[src/rtl/vga_pkg.sv]
// Shared VGA timing constants, color definitions and small helpers for the Pong display path.
// Imported by the timing generator, the image generator and the ball/player logic.
package vga_pkg;

  localparam int H_ACTIVE = 640;
  localparam int H_FP     = 16;
  localparam int H_SYNC   = 96;
  localparam int H_BP     = 48;
  localparam int H_TOTAL  = H_ACTIVE + H_FP + H_SYNC + H_BP;

  localparam int V_ACTIVE = 480;
  localparam int V_FP     = 10;
  localparam int V_SYNC   = 2;
  localparam int V_BP     = 33;
  localparam int V_TOTAL  = V_ACTIVE + V_FP + V_SYNC + V_BP;

  localparam int COLOR_W = 3;
  localparam int COORD_W = 12;

  typedef logic [COLOR_W-1:0] color_t;
  typedef logic [COORD_W-1:0] coord_t;

  localparam color_t COLOR_BLACK   = 3'b000;
  localparam color_t COLOR_WHITE   = 3'b111;
  localparam color_t COLOR_PLAYER1 = 3'b001;
  localparam color_t COLOR_PLAYER2 = 3'b100;

  // Everything leaving the output register stage, kept together so it stays aligned.
  typedef struct packed {
    color_t rgb;
    logic   de;
    logic   hs;
    logic   vs;
    logic   tick;
  } vga_out_t;

  function automatic logic in_window(input coord_t v, input coord_t lo, input coord_t hi);
    return (v >= lo) && (v <= hi);
  endfunction

endpackage

[src/rtl/raster_counter.sv]
// Free-running horizontal/vertical raster counters; hc wraps at H_TOTAL-1 and steps vc,
// both wrap together at the last pixel of the frame.
module raster_counter #(
  parameter int H_TOTAL = 800,
  parameter int V_TOTAL = 525
) (
  input  logic            clk_i,
  input  logic            rst_ni,
  output vga_pkg::coord_t hc_o,
  output vga_pkg::coord_t vc_o,
  output logic            eol_o,
  output logic            eof_o
);
  import vga_pkg::*;

  localparam coord_t H_LAST = coord_t'(H_TOTAL - 1);
  localparam coord_t V_LAST = coord_t'(V_TOTAL - 1);
  localparam coord_t ONE    = coord_t'(1);

  coord_t hc_q, hc_d;
  coord_t vc_q, vc_d;
  logic   eol, eof;

  assign eol = (hc_q == H_LAST);
  assign eof = eol && (vc_q == V_LAST);

  always_comb begin
    hc_d = hc_q + ONE;
    vc_d = vc_q;
    if (eol) begin
      hc_d = '0;
      vc_d = eof ? '0 : (vc_q + ONE);
    end
  end

  always_ff @(posedge clk_i or negedge rst_ni) begin
    if (!rst_ni) begin
      hc_q <= '0;
      vc_q <= '0;
    end else begin
      hc_q <= hc_d;
      vc_q <= vc_d;
    end
  end

  assign hc_o  = hc_q;
  assign vc_o  = vc_q;
  assign eol_o = eol;
  assign eof_o = eof;

endmodule

[src/rtl/vga_timing_gen.sv]
// 640x480@60 raster timing: drives x/y to the image generator and registers the returned
// color together with DE, HS, VS and the once-per-frame game tick, all on one output stage.
module vga_timing_gen #(
  parameter int   H_ACTIVE    = 640,
  parameter int   H_FP        = 16,
  parameter int   H_SYNC      = 96,
  parameter int   H_BP        = 48,
  parameter int   V_ACTIVE    = 480,
  parameter int   V_FP        = 10,
  parameter int   V_SYNC      = 2,
  parameter int   V_BP        = 33,
  parameter logic SYNC_ACTIVE = 1'b0
) (
  input  logic        CLOCK_25,
  input  logic        RESET_N,
  output logic [11:0] x,
  output logic [11:0] y,
  input  logic [2:0]  color,
  output logic [2:0]  VGA_RGB,
  output logic        VGA_HS,
  output logic        VGA_VS,
  output logic        VGA_DE,
  output logic        FRAME_TICK
);
  import vga_pkg::*;

  localparam int H_TOT = H_ACTIVE + H_FP + H_SYNC + H_BP;
  localparam int V_TOT = V_ACTIVE + V_FP + V_SYNC + V_BP;

  localparam coord_t H_VIS      = coord_t'(H_ACTIVE);
  localparam coord_t V_VIS      = coord_t'(V_ACTIVE);
  localparam coord_t H_LAST_VIS = coord_t'(H_ACTIVE - 1);
  localparam coord_t V_LAST_VIS = coord_t'(V_ACTIVE - 1);
  localparam coord_t HS_FIRST   = coord_t'(H_ACTIVE + H_FP);
  localparam coord_t HS_LAST    = coord_t'(H_ACTIVE + H_FP + H_SYNC - 1);
  localparam coord_t VS_FIRST   = coord_t'(V_ACTIVE + V_FP);
  localparam coord_t VS_LAST    = coord_t'(V_ACTIVE + V_FP + V_SYNC - 1);

  localparam vga_out_t OUT_RESET = '{
    rgb:  COLOR_BLACK,
    de:   1'b0,
    hs:   ~SYNC_ACTIVE,
    vs:   ~SYNC_ACTIVE,
    tick: 1'b0
  };

  coord_t   hc, vc;
  logic     eol, eof;
  logic     visible;
  logic     hs_on, vs_on;
  vga_out_t out_q, out_d;

  raster_counter #(
    .H_TOTAL (H_TOT),
    .V_TOTAL (V_TOT)
  ) u_raster (
    .clk_i  (CLOCK_25),
    .rst_ni (RESET_N),
    .hc_o   (hc),
    .vc_o   (vc),
    .eol_o  (eol),
    .eof_o  (eof)
  );

  // The line/frame strobes are not needed here; the tick fires at end of the visible area.
  logic unused_strobes;
  assign unused_strobes = eol ^ eof;

  assign visible = (hc < H_VIS) && (vc < V_VIS);
  assign hs_on   = in_window(hc, HS_FIRST, HS_LAST);
  assign vs_on   = in_window(vc, VS_FIRST, VS_LAST);

  always_comb begin
    out_d      = OUT_RESET;
    out_d.rgb  = visible ? color : COLOR_BLACK;
    out_d.de   = visible;
    out_d.hs   = hs_on ? SYNC_ACTIVE : ~SYNC_ACTIVE;
    out_d.vs   = vs_on ? SYNC_ACTIVE : ~SYNC_ACTIVE;
    out_d.tick = (hc == H_LAST_VIS) && (vc == V_LAST_VIS);
  end

  always_ff @(posedge CLOCK_25 or negedge RESET_N) begin
    if (!RESET_N) begin
      out_q <= OUT_RESET;
    end else begin
      out_q <= out_d;
    end
  end

  assign x          = hc;
  assign y          = vc;
  assign VGA_RGB    = out_q.rgb;
  assign VGA_DE     = out_q.de;
  assign VGA_HS     = out_q.hs;
  assign VGA_VS     = out_q.vs;
  assign FRAME_TICK = out_q.tick;

endmodule

[config.mk]
export PLATFORM = asap7
export DESIGN_NAME = vga_timing_gen
export DESIGN_NICKNAME = d
export VERILOG_FILES = /design/src/rtl/vga_pkg.sv /design/src/rtl/raster_counter.sv /design/src/rtl/vga_timing_gen.sv
export SDC_FILE = /design/constraint.sdc
export NUM_CORES = 1
export LEC_CHECK = 0
export BUFFER_PORTS_ARGS = -buffer_cell BUFx4_ASAP7_75t_R
export CAP_MARGIN = 20
export CORE_ASPECT_RATIO = 1.25
export CORE_MARGIN = 1.5
export CORE_UTILIZATION = 50
export CORNER = BC
export CTS_CLUSTER_SIZE = 30
export DETAILED_ROUTE_END_ITERATION = 8
export PLACE_DENSITY = 0.82
export SETUP_SLACK_MARGIN = 2.0
export SYNTH_ARGS = -nofsm -noshare
export SYNTH_HDL_FRONTEND = slang
export SYNTH_SLANG_ARGS = --single-unit
[constraint.sdc]
# times in ps, capacitances in fF
create_clock -name CLOCK_25 -period 180 [get_ports CLOCK_25]
set_input_delay 54 -clock CLOCK_25 [delete_from_list [all_inputs] [get_ports CLOCK_25]]
set_output_delay 54 -clock CLOCK_25 [all_outputs]
set_load 5 [all_outputs]
After elaboration in Yosys (flattened, before gate mapping)
Cells that the tools add are included.
{"block": "totals", "reg_bits": 31}
{"block": "op_classes", "n_addsub": 2, "n_reduce_logical": 5, "muxes": 5, "n_eq_ne": 4, "order_cmp": 6}
{"operator": "12-bit by 10-bit equality test with 1-bit output, second input constant", "count": 3}
{"operator": "12-bit by 1-bit adder with 12-bit output, second input constant", "count": 2}
{"operator": "12-bit two-way mux", "count": 2}
{"operator": "12-bit by 9-bit equality test with 1-bit output, second input constant", "count": 1}
{"operator": "12-bit by 10-bit greater-or-equal comparator with 1-bit output, second input constant", "count": 1}
{"operator": "12-bit by 9-bit greater-or-equal comparator with 1-bit output, second input constant", "count": 1}
{"operator": "12-bit by 10-bit <= comparator with 1-bit output, second input constant", "count": 1}
{"operator": "12-bit by 9-bit <= comparator with 1-bit output, second input constant", "count": 1}
{"operator": "12-bit by 10-bit less-than comparator with 1-bit output, second input constant", "count": 1}
{"operator": "12-bit by 9-bit less-than comparator with 1-bit output, second input constant", "count": 1}
{"operator": "1-bit logical AND", "count": 5}
{"operator": "3-bit two-way mux", "count": 1}
{"operator": "1-bit two-way mux", "count": 2}

Logic depth before layout (Yosys ltp)
Gate-level depths: netlist (run 1).
{"block": "logic_depth", "word_depth": 3, "depth_mapped": 7, "ltp_nobuf": 4}

Hierarchy
Synthesis (run 1) repeated with hierarchy kept, for this count alone.
{"block": "unflattened", "hier_cells": 156, "area_unflattened_um2": 23.241}
{"module": "raster_counter", "area_per_inst_um2": 17.583, "n_inst": 1, "seq_area_each_um2": 9.098, "cells_each": 115}
{"module": "vga_timing_gen", "area_per_inst_um2": 5.657, "n_inst": 1, "seq_area_each_um2": 2.654, "cells_each": 41}

Worst setup path before layout (run 1)
No wires, ideal clock.
{"block": "synth_path", "path_type": "register -> register", "startpoint": "register u_raster.hc_q[0], in the netlist u_raster.hc_o[0]", "endpoint": "register u_raster.vc_q[5], in the netlist u_raster.vc_o[5]", "arrival_time_ps": 197.1, "path_stages_with_launch": 7, "setup_slack_ps": -31.8, "n_path_buf": 2, "path_cell_list": "DFFASRHQNx1 OR5x1 OR5x1 BUFx6f BUFx4f NOR2x1 XNOR2x2"}
{"block": "synth_via", "elab_chain_cells": 3}
{"element": "from (decl)", "line": "raster_counter.sv:20", "source": "coord_t hc_q, hc_d;"}
{"element": "from (signal assigned)", "line": "raster_counter.sv:38", "source": "hc_q <= '0;"}
{"element": "from (signal assigned)", "line": "raster_counter.sv:41", "source": "hc_q <= hc_d;"}
{"element": "12-bit by 10-bit equality test with 1-bit output *", "line": "raster_counter.sv:24", "source": "assign eol = (hc_q == H_LAST);"}
{"element": "1-bit logical AND", "line": "raster_counter.sv:25", "source": "assign eof = eol && (vc_q == V_LAST);"}
{"element": "12-bit two-way mux", "line": "raster_counter.sv:32", "source": "vc_d = eof ? '0 : (vc_q + ONE);"}
{"element": "to (signal assigned)", "line": "raster_counter.sv:42", "source": "vc_q <= vc_d;"}
{"element": "to (decl)", "line": "raster_counter.sv:21", "source": "coord_t vc_q, vc_d;"}
Mark *: on every way between the ends. The rest lies on a longest branch, timed or not.
A chain may end at the register's enable or synchronous reset.

Worst setup path after layout (run 1)
{"block": "layout_path", "startpoint": "register u_raster.hc_q[0], in the netlist u_raster.hc_o[0]", "endpoint": "register u_raster.vc_q[3], in the netlist u_raster.vc_o[3]"}
The elaborated chain is that of the path after synthesis.

==> summary.md, run 1 <==
| Metric | Value |
|---|---|
| Outcome | `finished, violations left` |
| Violated checks | `negative setup slack` |
| Clock-pin slew on the worst setup and hold paths | `22 ps` |
| Maximum VDD drop | `4050 µV` |
| Sink Count | `31` |
| Tmin final | `203 ps` |
| First-pass DRT Iterations | `3` |
| RSZ-0062 raised after global routing | `yes` |
| Largest net degree at the start of global routing | `32` |
| Layout cell share with drive strength beyond 1 | `0.549` |
| Setup slack, reg-to-reg | `-23 ps` |
| CTS H-tree lvls | `2` |
| Area Growth Syn to Fin | `61.8%` |
| Initial drt markers | `47` |
| Vias per cell | `approximately 6` |
| Worst Tran Pin Value | `57.5 ps` |
| Reg-to-Reg End | `u_raster.vc_o[3]` |
| DRC | `0` |
| Fmax | `4930 MHz` |
| Seq/Total Area, Yosys | `0.504` |
| Die height | `~11 µm` |
| Final hold vios | `0` |
| Slowest cell delay on critical path | `47 ps` |
| MaxCap Viol Count | `0` |
| Commonest non-fill, non-tap cell in the layout | `BUFx3` |
| Hold Crit Class | `primary input to asynchronous set/reset pin` |
| IO Port Bufs | `35` |
| Worst-path cell chain | `OR5x1 -> OR5x1 -> BUFx3 -> BUFx6f -> OR3x1 -> AND3x1` |
| Final setup viols | `19` |
| Critical path's slowest cell | `DFFASRHQNx1` |
| Crit Path Max Fanout | `5` |
| IO Count | `36` |
| HPWL Detailed | `369 µm` |
| CP Class | `flip-flop to flip-flop` |
| Clock latency on the worst-skew pair | `approximately 38 ps` |
| Global placer's final weighted congestion | `slightly above 0.5` |
| M4 WL post-DR | `a little under 90 µm` |
| Sum Neg Setup Slack | `-275 ps` |
| Wl on M2 | `186 µm` |
| Clock Skew | `3.07 ps` |
| CTS buffer count | `5` |
| Synthesized area per cell | `0.147 µm²` |
| Max-slew violations | `0` |
| Final instance area | `between 30 and 40 µm²` |
| Routed len/inst | `between 1.5 and 2 µm` |
| Arr. time, crit path | `237 ps` |
| Cells after synthesis | `159` |
| First-pass GRT wire length | `987 µm` |
| Syn. warnings | `1` |
| Distinct cells, synth | `29` |
| WHS | `roughly 22 ps` |
| Routed vias | `2,158` |
| WP data required | `214 ps` |
| # diodes | `0` |
| M3 WL | `380 µm` |
| FF-to-FF path depth | `6` |
| FF+latch count, synth | `31` |
| Die X | `roughly 9.1 µm` |
| Setup slack after layout | `-22.8 ps` |
| Core Region | `44.1 µm²` |
| CTS root buf | `BUFx2` |
| Slew HR | `0.820` |
| GR Overflow Total | `0` |
| CP endpoint kind | `flip-flop` |
| Clk buf depth | `2` |
| Startpoint types | `flip-flop` |
| WL final | `686 µm` |
| Site Rows | `27` |
| Fillcell total | `between 100 and 150` |
| LEAKAGE | `29.8 nW` |
| Reg2reg start | `u_raster.hc_o[0]` |
| Post-DRT Antenna Nets | `0` |
| GRT Overall Usage | `0.0836` |
| CP startpoint | `u_raster.hc_o[0]` |
| Area of the die | `96.9 µm²` |
| Area post-placement | `31.6 µm²` |
| Place WS | `-12.1 ps` |
| Pwr Density | `9880 nW/µm²` |
| Mapped Area | `about 23 µm²` |
| Nets | `300` |
| Initial Util | `0.529` |
| Most frequent cells in the layout | `BUFx3 (68), DFFASRHQNx1 (31), TIEHIx1 (31)` |
| Vias in the first global route | `1,945` |
| Most used cell, CP | `OR5x1` |
| CTS tree | `done` |
| Tcrit/Tclk final | `1.13` |
-- final cells by class --
type	instances	area, µm²	share of cell area
Sequential cell	31	11.8	0.311
Timing Repair Buffer	107	10.9	0.290
Multi-Input combinational cell	84	9.36	0.248
Inverter	35	2.00	0.0529
Tap cell	54	1.57	0.0417
Tie cell	31	1.36	0.0359
Clock buffer	7	0.773	0.0205
-- per-layer routing --
metal | global-route usage | share of wire
M5 | 0.0349 | 0.045
M7 | 0 | 0
M2 | 0.153 | 0.27
M4 | 0.0231 | 0.13
M6 | 0 | 0
M3 | 0.191 | 0.55
-- synth_stat cells (all sizes together) --
cell / count / area [µm²]
INV: 35 / 1.53
DFFASRHQN: 31 / 11.8
XNOR2: 13 / 2.13
AND3: 10 / 0.875
OR3: 9 / 0.831
BUF: 8 / 0.714
OR5: 7 / 0.816
NAND2: 6 / 0.525
OR4: 6 / 0.627
AND2: 5 / 0.437
OR2: 5 / 0.467
AND5: 4 / 0.467
OAI21: 4 / 0.467
AND4: 3 / 0.306
AO21: 3 / 0.262
NOR2: 3 / 0.262
OA21: 2 / 0.204
AOI211: 1 / 0.175
AOI21: 1 / 0.117
NAND3: 1 / 0.160
TIEHI: 1 / 0.0437
XOR2: 1 / 0.160
-- critical path, delay by kind of cell, from the launching register on --
family / cells / cell delay [ps]
flops: 1 / 46
simple gates: 4 / 117
buf+inv: 2 / 34
-- worst max-delay path by stage --
stage,to
CTS,u_raster.vc_o[11]
floorplan,u_raster.vc_o[11]
detailed placement,u_raster.vc_o[11]
finish,u_raster.vc_o[3]
global placement,u_raster.vc_o[5]
global route,u_raster.vc_o[3]
-- power breakdown --
part           switching (mW)  internal [mW]  leakage [nW]  total (mW)
sequential           0.000380          0.163          3.34       0.163
combinational          0.0152        0.00608          25.9      0.0213
clock                  0.0890         0.0996         0.598       0.189
total                   0.105          0.268          29.8       0.373
-- metrics by stage --
stage | power, mW | std cells | utilization
2_1_floorplan | 0.178 | 189 | -
3_3_place_gp | 0.189 | 298 | 0.718
3_5_place_dp | 0.189 | 298 | 0.718
4_1_cts | 0.370 | 333 | 0.815
5_1_grt | 0.381 | 349 | 0.856
6_report | 0.373 | 349 | 0.856
-- sequential cells by signal, summed over array words and instances, names as in the netlist --
| name | count |
|---|---|
| VGA_DE | 1 |
| VGA_HS | 1 |
| u_raster.hc_o | 12 |
| FRAME_TICK | 1 |
| VGA_VS | 1 |
| u_raster.vc_o | 12 |
| VGA_RGB | 3 |
-- kinds of logic after synthesis --
family	share of synthesized area
AOI/OAI and AO/OA	0.0525
xor gates and xnor gates	0.0981
buffers and inverters	0.0963
DFF	0.504
other	0.00188
and+or+nand+nor	0.248
-- timing repair --
item,in CTS,in global routing
endpoints found under the setup margin,38,39
resized for setup,56,22
hold buffers,0,0
setup buffers,27,19
cloned,1,0
pin swaps,10,10
hold endpoints to repair,0,0
Note: power is estimated with default switching activity, not from simulation.
==> inputs of run 2 (changes only) <==
--- a/config.mk
+++ b/config.mk
@@ -17,4 +17,6 @@
 export SETUP_SLACK_MARGIN = 2.0
 export SYNTH_ARGS = -nofsm -noshare
 export SYNTH_HDL_FRONTEND = slang
+export SYNTH_HIERARCHICAL = 1
+export SYNTH_MINIMUM_KEEP_SIZE = 0
 export SYNTH_SLANG_ARGS = --single-unit
==> summary.md, run 2 <==
| Metric | Value |
|---|---|
| XOR/XNOR Fraction of Synth Area | `0.105` |
| Tot Pwr | `0.365 mW` |
| Worst-path cell chain | `OR5x1 -> BUFx3 -> OR3x4 -> OR3x1 -> OR2x2 -> XNOR2x2` |
| Most frequent cells in the layout | `BUFx3 (72), DFFASRHQNx1 (31), TIEHIx1 (31)` |
| LEAKAGE | `29.7 nW` |
| Complex-gate fraction of the synthesized area | `0.0420` |
| Vias in the first global route | `~1,800` |
| Vias per cell | `5.71` |
| Inst Count DP | `297` |
| Worst Tran Pin Value | `56.0 ps` |
| Initial drt markers | `14` |
| Post-synth top area share | `0.506` |
| Finished Layout Cells | `356` |
| Routed len/inst | `1.79 µm` |
| Max-slew violations | `0` |
| Most common cell in the netlist | `INVx1` |
| Outcome | `finished, violations left` |
| CP Class | `flip-flop to flip-flop` |
| Commonest non-fill, non-tap cell in the layout | `BUFx3` |
| Tmin final | `204 ps` |
| Post-synthesis simple-gate area fraction | `0.263` |
| Nets | `306` |
| Slew HR | `0.825` |
| DRC | `0` |
| WL final | `roughly 640 µm` |
| Seq/Total Area, Yosys | `0.506` |
| GR Overflow Total | `0` |
| Fmax | `4900 MHz` |
| Largest net degree at the start of global routing | `32` |
| Critical path's slowest cell | `DFFASRHQNx1` |
| MaxCap Viol Count | `0` |
| Clk buf depth | `2` |
| WP data required | `205 ps` |
| RSZ-0062 raised after global routing | `yes` |
| Tcrit/Tclk final | `1.13` |
| Die X | `9.10 µm` |
| Setup slack after layout | `-23.9 ps` |
| Violated checks | `negative setup slack` |
| Adder-Cell Fraction of Synth Area | `0` |
| Die height | `about 11 µm` |
| CTS root buf | `BUFx2` |
| Fillcell total | `165` |
| Pwr Density | `~9500 nW/µm²` |
| Synthesized area per cell | `between 0.1 and 0.15 µm²` |
| Synth area leader | `DFFASRHQNx1` |
| Finished Core Util | `0.868` |
| Sum Neg Setup Slack | `-260 ps` |
| CTS tree | `done` |
| Global placer's final weighted congestion | `0.528` |
| Clock latency on the worst-skew pair | `around 37 ps` |
| HPWL Detailed | `370 µm` |
| FF+latch count, synth | `31` |
| Async set or reset register ratio after synthesis | `1.00` |
| Top FF cell, synth | `DFFASRHQNx1` |
| Site Rows | `27` |
| Area Growth Syn to Fin | `64.7%` |
| CP endpoint kind | `flip-flop` |
| Delay-heaviest family, CP | `simple AND/OR/NAND/NOR gates` |
| Layout cell share with drive strength beyond 1 | `0.553` |
| Largest family of logic cells by synthesized area | `simple AND/OR/NAND/NOR gates` |
| Routed vias | `2,031` |
| Clock Skew | `roughly 2.8 ps` |
| Arr. time, crit path | `229 ps` |
| WHS | `24.9 ps` |
| Reg2reg start | `u_raster/hc_o[4]` |
| Post-DRT Antenna Nets | `0` |
| Core Region | `between 40 and 50 µm²` |
| Cells after synthesis | `about 160` |
| Startpoint types | `flip-flop` |
| Distinct cells, synth | `29` |
| Hold Crit Class | `primary input to asynchronous set/reset pin` |
| First-pass GRT wire length | `856 µm` |
| GRT Overall Usage | `0.0726` |
| Slowest cell delay on critical path | `45 ps` |
| # diodes | `0` |
| Clock-pin slew on the worst setup and hold paths | `20 ps` |
| Area of the die | `just under 100 µm²` |
| First-pass DRT Iterations | `3` |
| Reg-to-Reg End | `u_raster/hc_o[11]` |
| Sink Count | `31` |
| Initial Util | `0.527` |
| Top post-synthesis cells by count | `INVx1 (36), DFFASRHQNx1 (31), XNOR2x2 (11), AND3x1 (10)` |
| IO Count | `36` |
| Worst path bufs/invs | `1` |
| FF-to-FF path depth | `6` |
| Final hold vios | `0` |
| Mapped Area | `~23 µm²` |
| Maximum VDD drop | `2600 µV` |
| CTS H-tree lvls | `2` |
| Syn. warnings | `33` |
| Final setup viols | `20` |
| Crit Path Max Fanout | `3` |
| IO Port Bufs | `35` |
| Setup slack, reg-to-reg | `-24 ps` |
| CTS buffer count | `5` |
| Top post-synthesis cells by area | `DFFASRHQNx1 (51%), XNOR2x2 (7.6%), INVx1 (6.8%)` |
run 2: cell count changes after synthesis, moves of 2 or more:
cell	previous run	this run
OR3x2	0	2
NAND2x1	6	4
OR3x4	1	3
NOR2x1	3	7
AND4x1	3	8
BUFx2	5	1
AND2x2	5	3
OR5x1	7	3
AND5x1	4	1
OR4x1	5	2
run 2: worst max path at each step:
stage | from | to | slack [ps] | cells past startpoint
2_1_floorplan | u_raster/hc_o[1] | u_raster/vc_o[8] | -43 | 6
3_3_place_gp | u_raster/hc_o[4] | u_raster/hc_o[11] | -18 | 6
3_5_place_dp | u_raster/hc_o[4] | u_raster/vc_o[8] | -21 | 5
4_1_cts | u_raster/hc_o[0] | u_raster/hc_o[11] | -21 | 6
5_1_grt | u_raster/hc_o[4] | u_raster/hc_o[11] | -26 | 6
6_report | u_raster/hc_o[4] | u_raster/hc_o[11] | -24 | 6
run 2: power by group:
part           switching [mW]  leakage (nW)  internal (mW)
registers            0.000418          3.34          0.163
logic                  0.0152          25.8        0.00575
clock network          0.0864         0.565         0.0939
total                   0.102          29.7          0.262
run 2: timing repair:
action	4_1_cts	5_1_grt
endpoints found under the setup margin	39	42
pin swaps	15	4
setup buffers	30	26
resized for setup	47	19
hold buffers	0	0
run 2: cell families after synthesis:
group / count (synthesis)
AO/OA/AOI/OAI: 9
XOR/XNOR: 15
buffers and inverters: 39
flip-flops: 31
other: 2
AND/OR/NAND/NOR: 60
run 2: final cells by class:
cell class	instances	area [µm²]	area share
clock buffer	8	0.787	0.0206
inverter	37	2.08	0.0545
multi-input combinational	84	9.61	0.251
sequential	31	11.8	0.307
tap	54	1.57	0.0411
tie	31	1.36	0.0354
timing repair buffer	111	11.1	0.290
run 2: routing by layer:
metal	routed length, µm	share of wire	vias up	GRT usage
M1	-	-	751	-
M2	177	0.28	1086	0.137
M3	355	0.56	171	0.155
M4	84	0.13	23	0.0320
M5	21	0.033	0	0.0275
M6	0	0	0	0
M7	0	0	-	0
run 2: through the flow:
step,setup WS [ps],instance area [µm²]
finish,-23.9,38.3
global route,-25.6,38.3
CTS,-21.4,36.0
detailed placement,-20.7,31.7
global placement,-17.6,31.7
floorplan,-43.3,24.5
==> inputs of run 3 (changes only) <==
--- a/config.mk
+++ b/config.mk
@@ -5,7 +5,7 @@
 export SDC_FILE = /design/constraint.sdc
 export NUM_CORES = 1
 export LEC_CHECK = 0
-export BUFFER_PORTS_ARGS = -buffer_cell BUFx4_ASAP7_75t_R
+export BUFFER_PORTS_ARGS = -buffer_cell BUFx2_ASAP7_75t_R
 export CAP_MARGIN = 20
 export CORE_ASPECT_RATIO = 1.25
 export CORE_MARGIN = 1.5
@@ -13,7 +13,7 @@
 export CORNER = BC
 export CTS_CLUSTER_SIZE = 30
 export DETAILED_ROUTE_END_ITERATION = 8
-export PLACE_DENSITY = 0.82
+export PLACE_DENSITY_LB_ADDON = 0.3
 export SETUP_SLACK_MARGIN = 2.0
 export SYNTH_ARGS = -nofsm -noshare
 export SYNTH_HDL_FRONTEND = slang
==> summary.md, run 3 (synthesis gave the netlist of run 2 again) <==
| Metric | Value |
|---|---|
| Outcome | `finished, violations left` |
| Area post-placement | `about 31 µm²` |
| Tot Pwr | `0.306 mW` |
| Slowest cell delay on critical path | `45 ps` |
| Finished Core Util | `0.829` |
| MaxCap Viol Count | `0` |
| Post-DRT Antenna Nets | `0` |
| Final instance area | `around 37 µm²` |
| Clk pwr share | `0.402` |
| IO Count | `36` |
| Worst path bufs/invs | `0` |
| Largest net degree at the start of global routing | `19` |
| Hold Crit Class | `primary input to asynchronous set/reset pin` |
| Worst Tran Pin Value | `between 60 and 70 ps` |
| Initial Util | `0.527` |
| Initial drt markers | `27` |
| Setup slack after layout | `-22.6 ps` |
| GR Overflow Total | `0` |
| Fmax | `roughly 4900 MHz` |
| Delay-heaviest family, CP | `simple AND/OR/NAND/NOR gates` |
| Tmin final | `203 ps` |
| CTS root buf | `BUFx2` |
| DRC | `0` |
| Arr. time, crit path | `225 ps` |
| Sink Count | `31` |
| Sum Neg Setup Slack | `-240 ps` |
| Final hold vios | `0` |
| Clk buf depth | `2` |
| # diodes | `0` |
| WHS | `~22 ps` |
| Site Rows | `27` |
| CTS tree | `done` |
| RSZ-0062 raised after global routing | `yes` |
| Clock latency on the worst-skew pair | `36 ps` |
| LEAKAGE | `27.4 nW` |
| Internal power | `0.212 mW` |
| Violated checks | `negative setup slack` |
| Tcrit/Tclk final | `1.13` |
| Startpoint types | `flip-flop` |
| Crit Path Max Fanout | `5` |
| IO Port Bufs | `35` |
| Sequential Power Share | `0.535` |
| GRT Overall Usage | `0.0680` |
| HPWL Detailed | `384 µm` |
| Routed vias | `1,947` |
| Max-slew violations | `0` |
| Pwr Density | `8360 nW/µm²` |
| Commonest non-fill, non-tap cell in the layout | `BUFx3` |
| Fillcell total | `191` |
| Place WS | `-22.7 ps` |
| Layout cell share with drive strength beyond 1 | `0.538` |
| WL final | `543 µm` |
| Nets | `slightly below 300` |
| First-pass GRT wire length | `812 µm` |
| Maximum VDD drop | `3110 µV` |
| Routed len/inst | `1.57 µm` |
| Core Region | `44.1 µm²` |
| Global placer's final weighted congestion | `0.523` |
| WP data required | `203 ps` |
| Die height | `10.6 µm` |
| CTS buffer count | `5` |
| Inst Count DP | `299` |
| Switching Power | `0.0937 mW` |
| Switching fraction of total power | `0.307` |
| Final setup viols | `18` |
| First-pass DRT Iterations | `2` |
| CP Class | `flip-flop to flip-flop` |
| CP endpoint kind | `flip-flop` |
| Most frequent cells in the layout | `BUFx3 (71), DFFASRHQNx1 (31), TIEHIx1 (31)` |
| Vias in the first global route | `1,766` |
| Worst-path cell chain | `OR5x1 -> OR5x1 -> OR3x2 -> OR3x2 -> XNOR2x1` |
| Slew HR | `0.803` |
| Area Growth Syn to Fin | `57.2%` |
| Vias per cell | `5.63` |
| Finished Layout Cells | `346` |
| Die X | `9.10 µm` |
| CTS H-tree lvls | `2` |
| Critical path's slowest cell | `DFFASRHQNx1` |
| Clock Skew | `2.79 ps` |
| Area of the die | `approximately 97 µm²` |
| Clock-pin slew on the worst setup and hold paths | `19 ps` |
| Gate power share | `0.063` |
run 3: cell types whose count changed in the layout (fill, tap and decap cells not counted), sizes merged:
cell  previous run  this run
BUF            119       109
run 3: worst reg2reg max path, delay by kind of cell (launching register included):
kind             cells  stage delay [ps]
AND/OR/NAND/NOR      4              135
flip-flops           1               45
XOR/XNOR             1                9
run 3: final timing paths:
check | to | slack [ps] | startpoint | cells after the start
min reg2reg | u_raster/vc_o[6] | 47 | u_raster/vc_o[6] | 2
max reg2reg | u_raster/vc_o[8] | -23 | u_raster/hc_o[2] | 5
min | VGA_RGB[1] | 22 | RESET_N | 1
min in group CLOCK_25 | VGA_RGB[1] | 24 | color[1] | 2
max | u_raster/vc_o[8] | -23 | u_raster/hc_o[2] | 5
max in group asynchronous | u_raster/hc_o[3] | 108 | RESET_N | 2
run 3: final cells by class:
class	instances	area, µm²	area share
sequential	31	11.8	0.322
timing repair buffer	103	9.78	0.268
multi-input combinational	84	9.55	0.261
inverter	37	2.08	0.0571
tap	54	1.57	0.0431
tie	31	1.36	0.0371
clock buffer	6	0.437	0.0120
run 3: layer usage:
metal	wire length [µm]	track usage	vias up
M2	164	0.131	1048
M5	15	0.0231	0
M6	0	0	0
M4	67	0.0320	21
M3	295	0.144	146
M7	0	0	-
M1	-	-	732
run 3: power groups by stage:
stage / clock network, mW / registers (mW) / logic (mW)
after detailed placement: 0 / 0.168 / 0.0190
after CTS: 0.124 / 0.163 / 0.0190
after global placement: 0 / 0.168 / 0.0189
final: 0.123 / 0.163 / 0.0192
after floorplan: 0 / 0.168 / 0.00969
after global routing: 0.134 / 0.163 / 0.0207
run 3: what timing repair did:
item                       4_1_cts  5_1_grt
setup buffers                   25       19
setup endpoints to repair       40       39
hold buffers                     0        0
pin swaps                       16        3
gates resized for setup         48       35
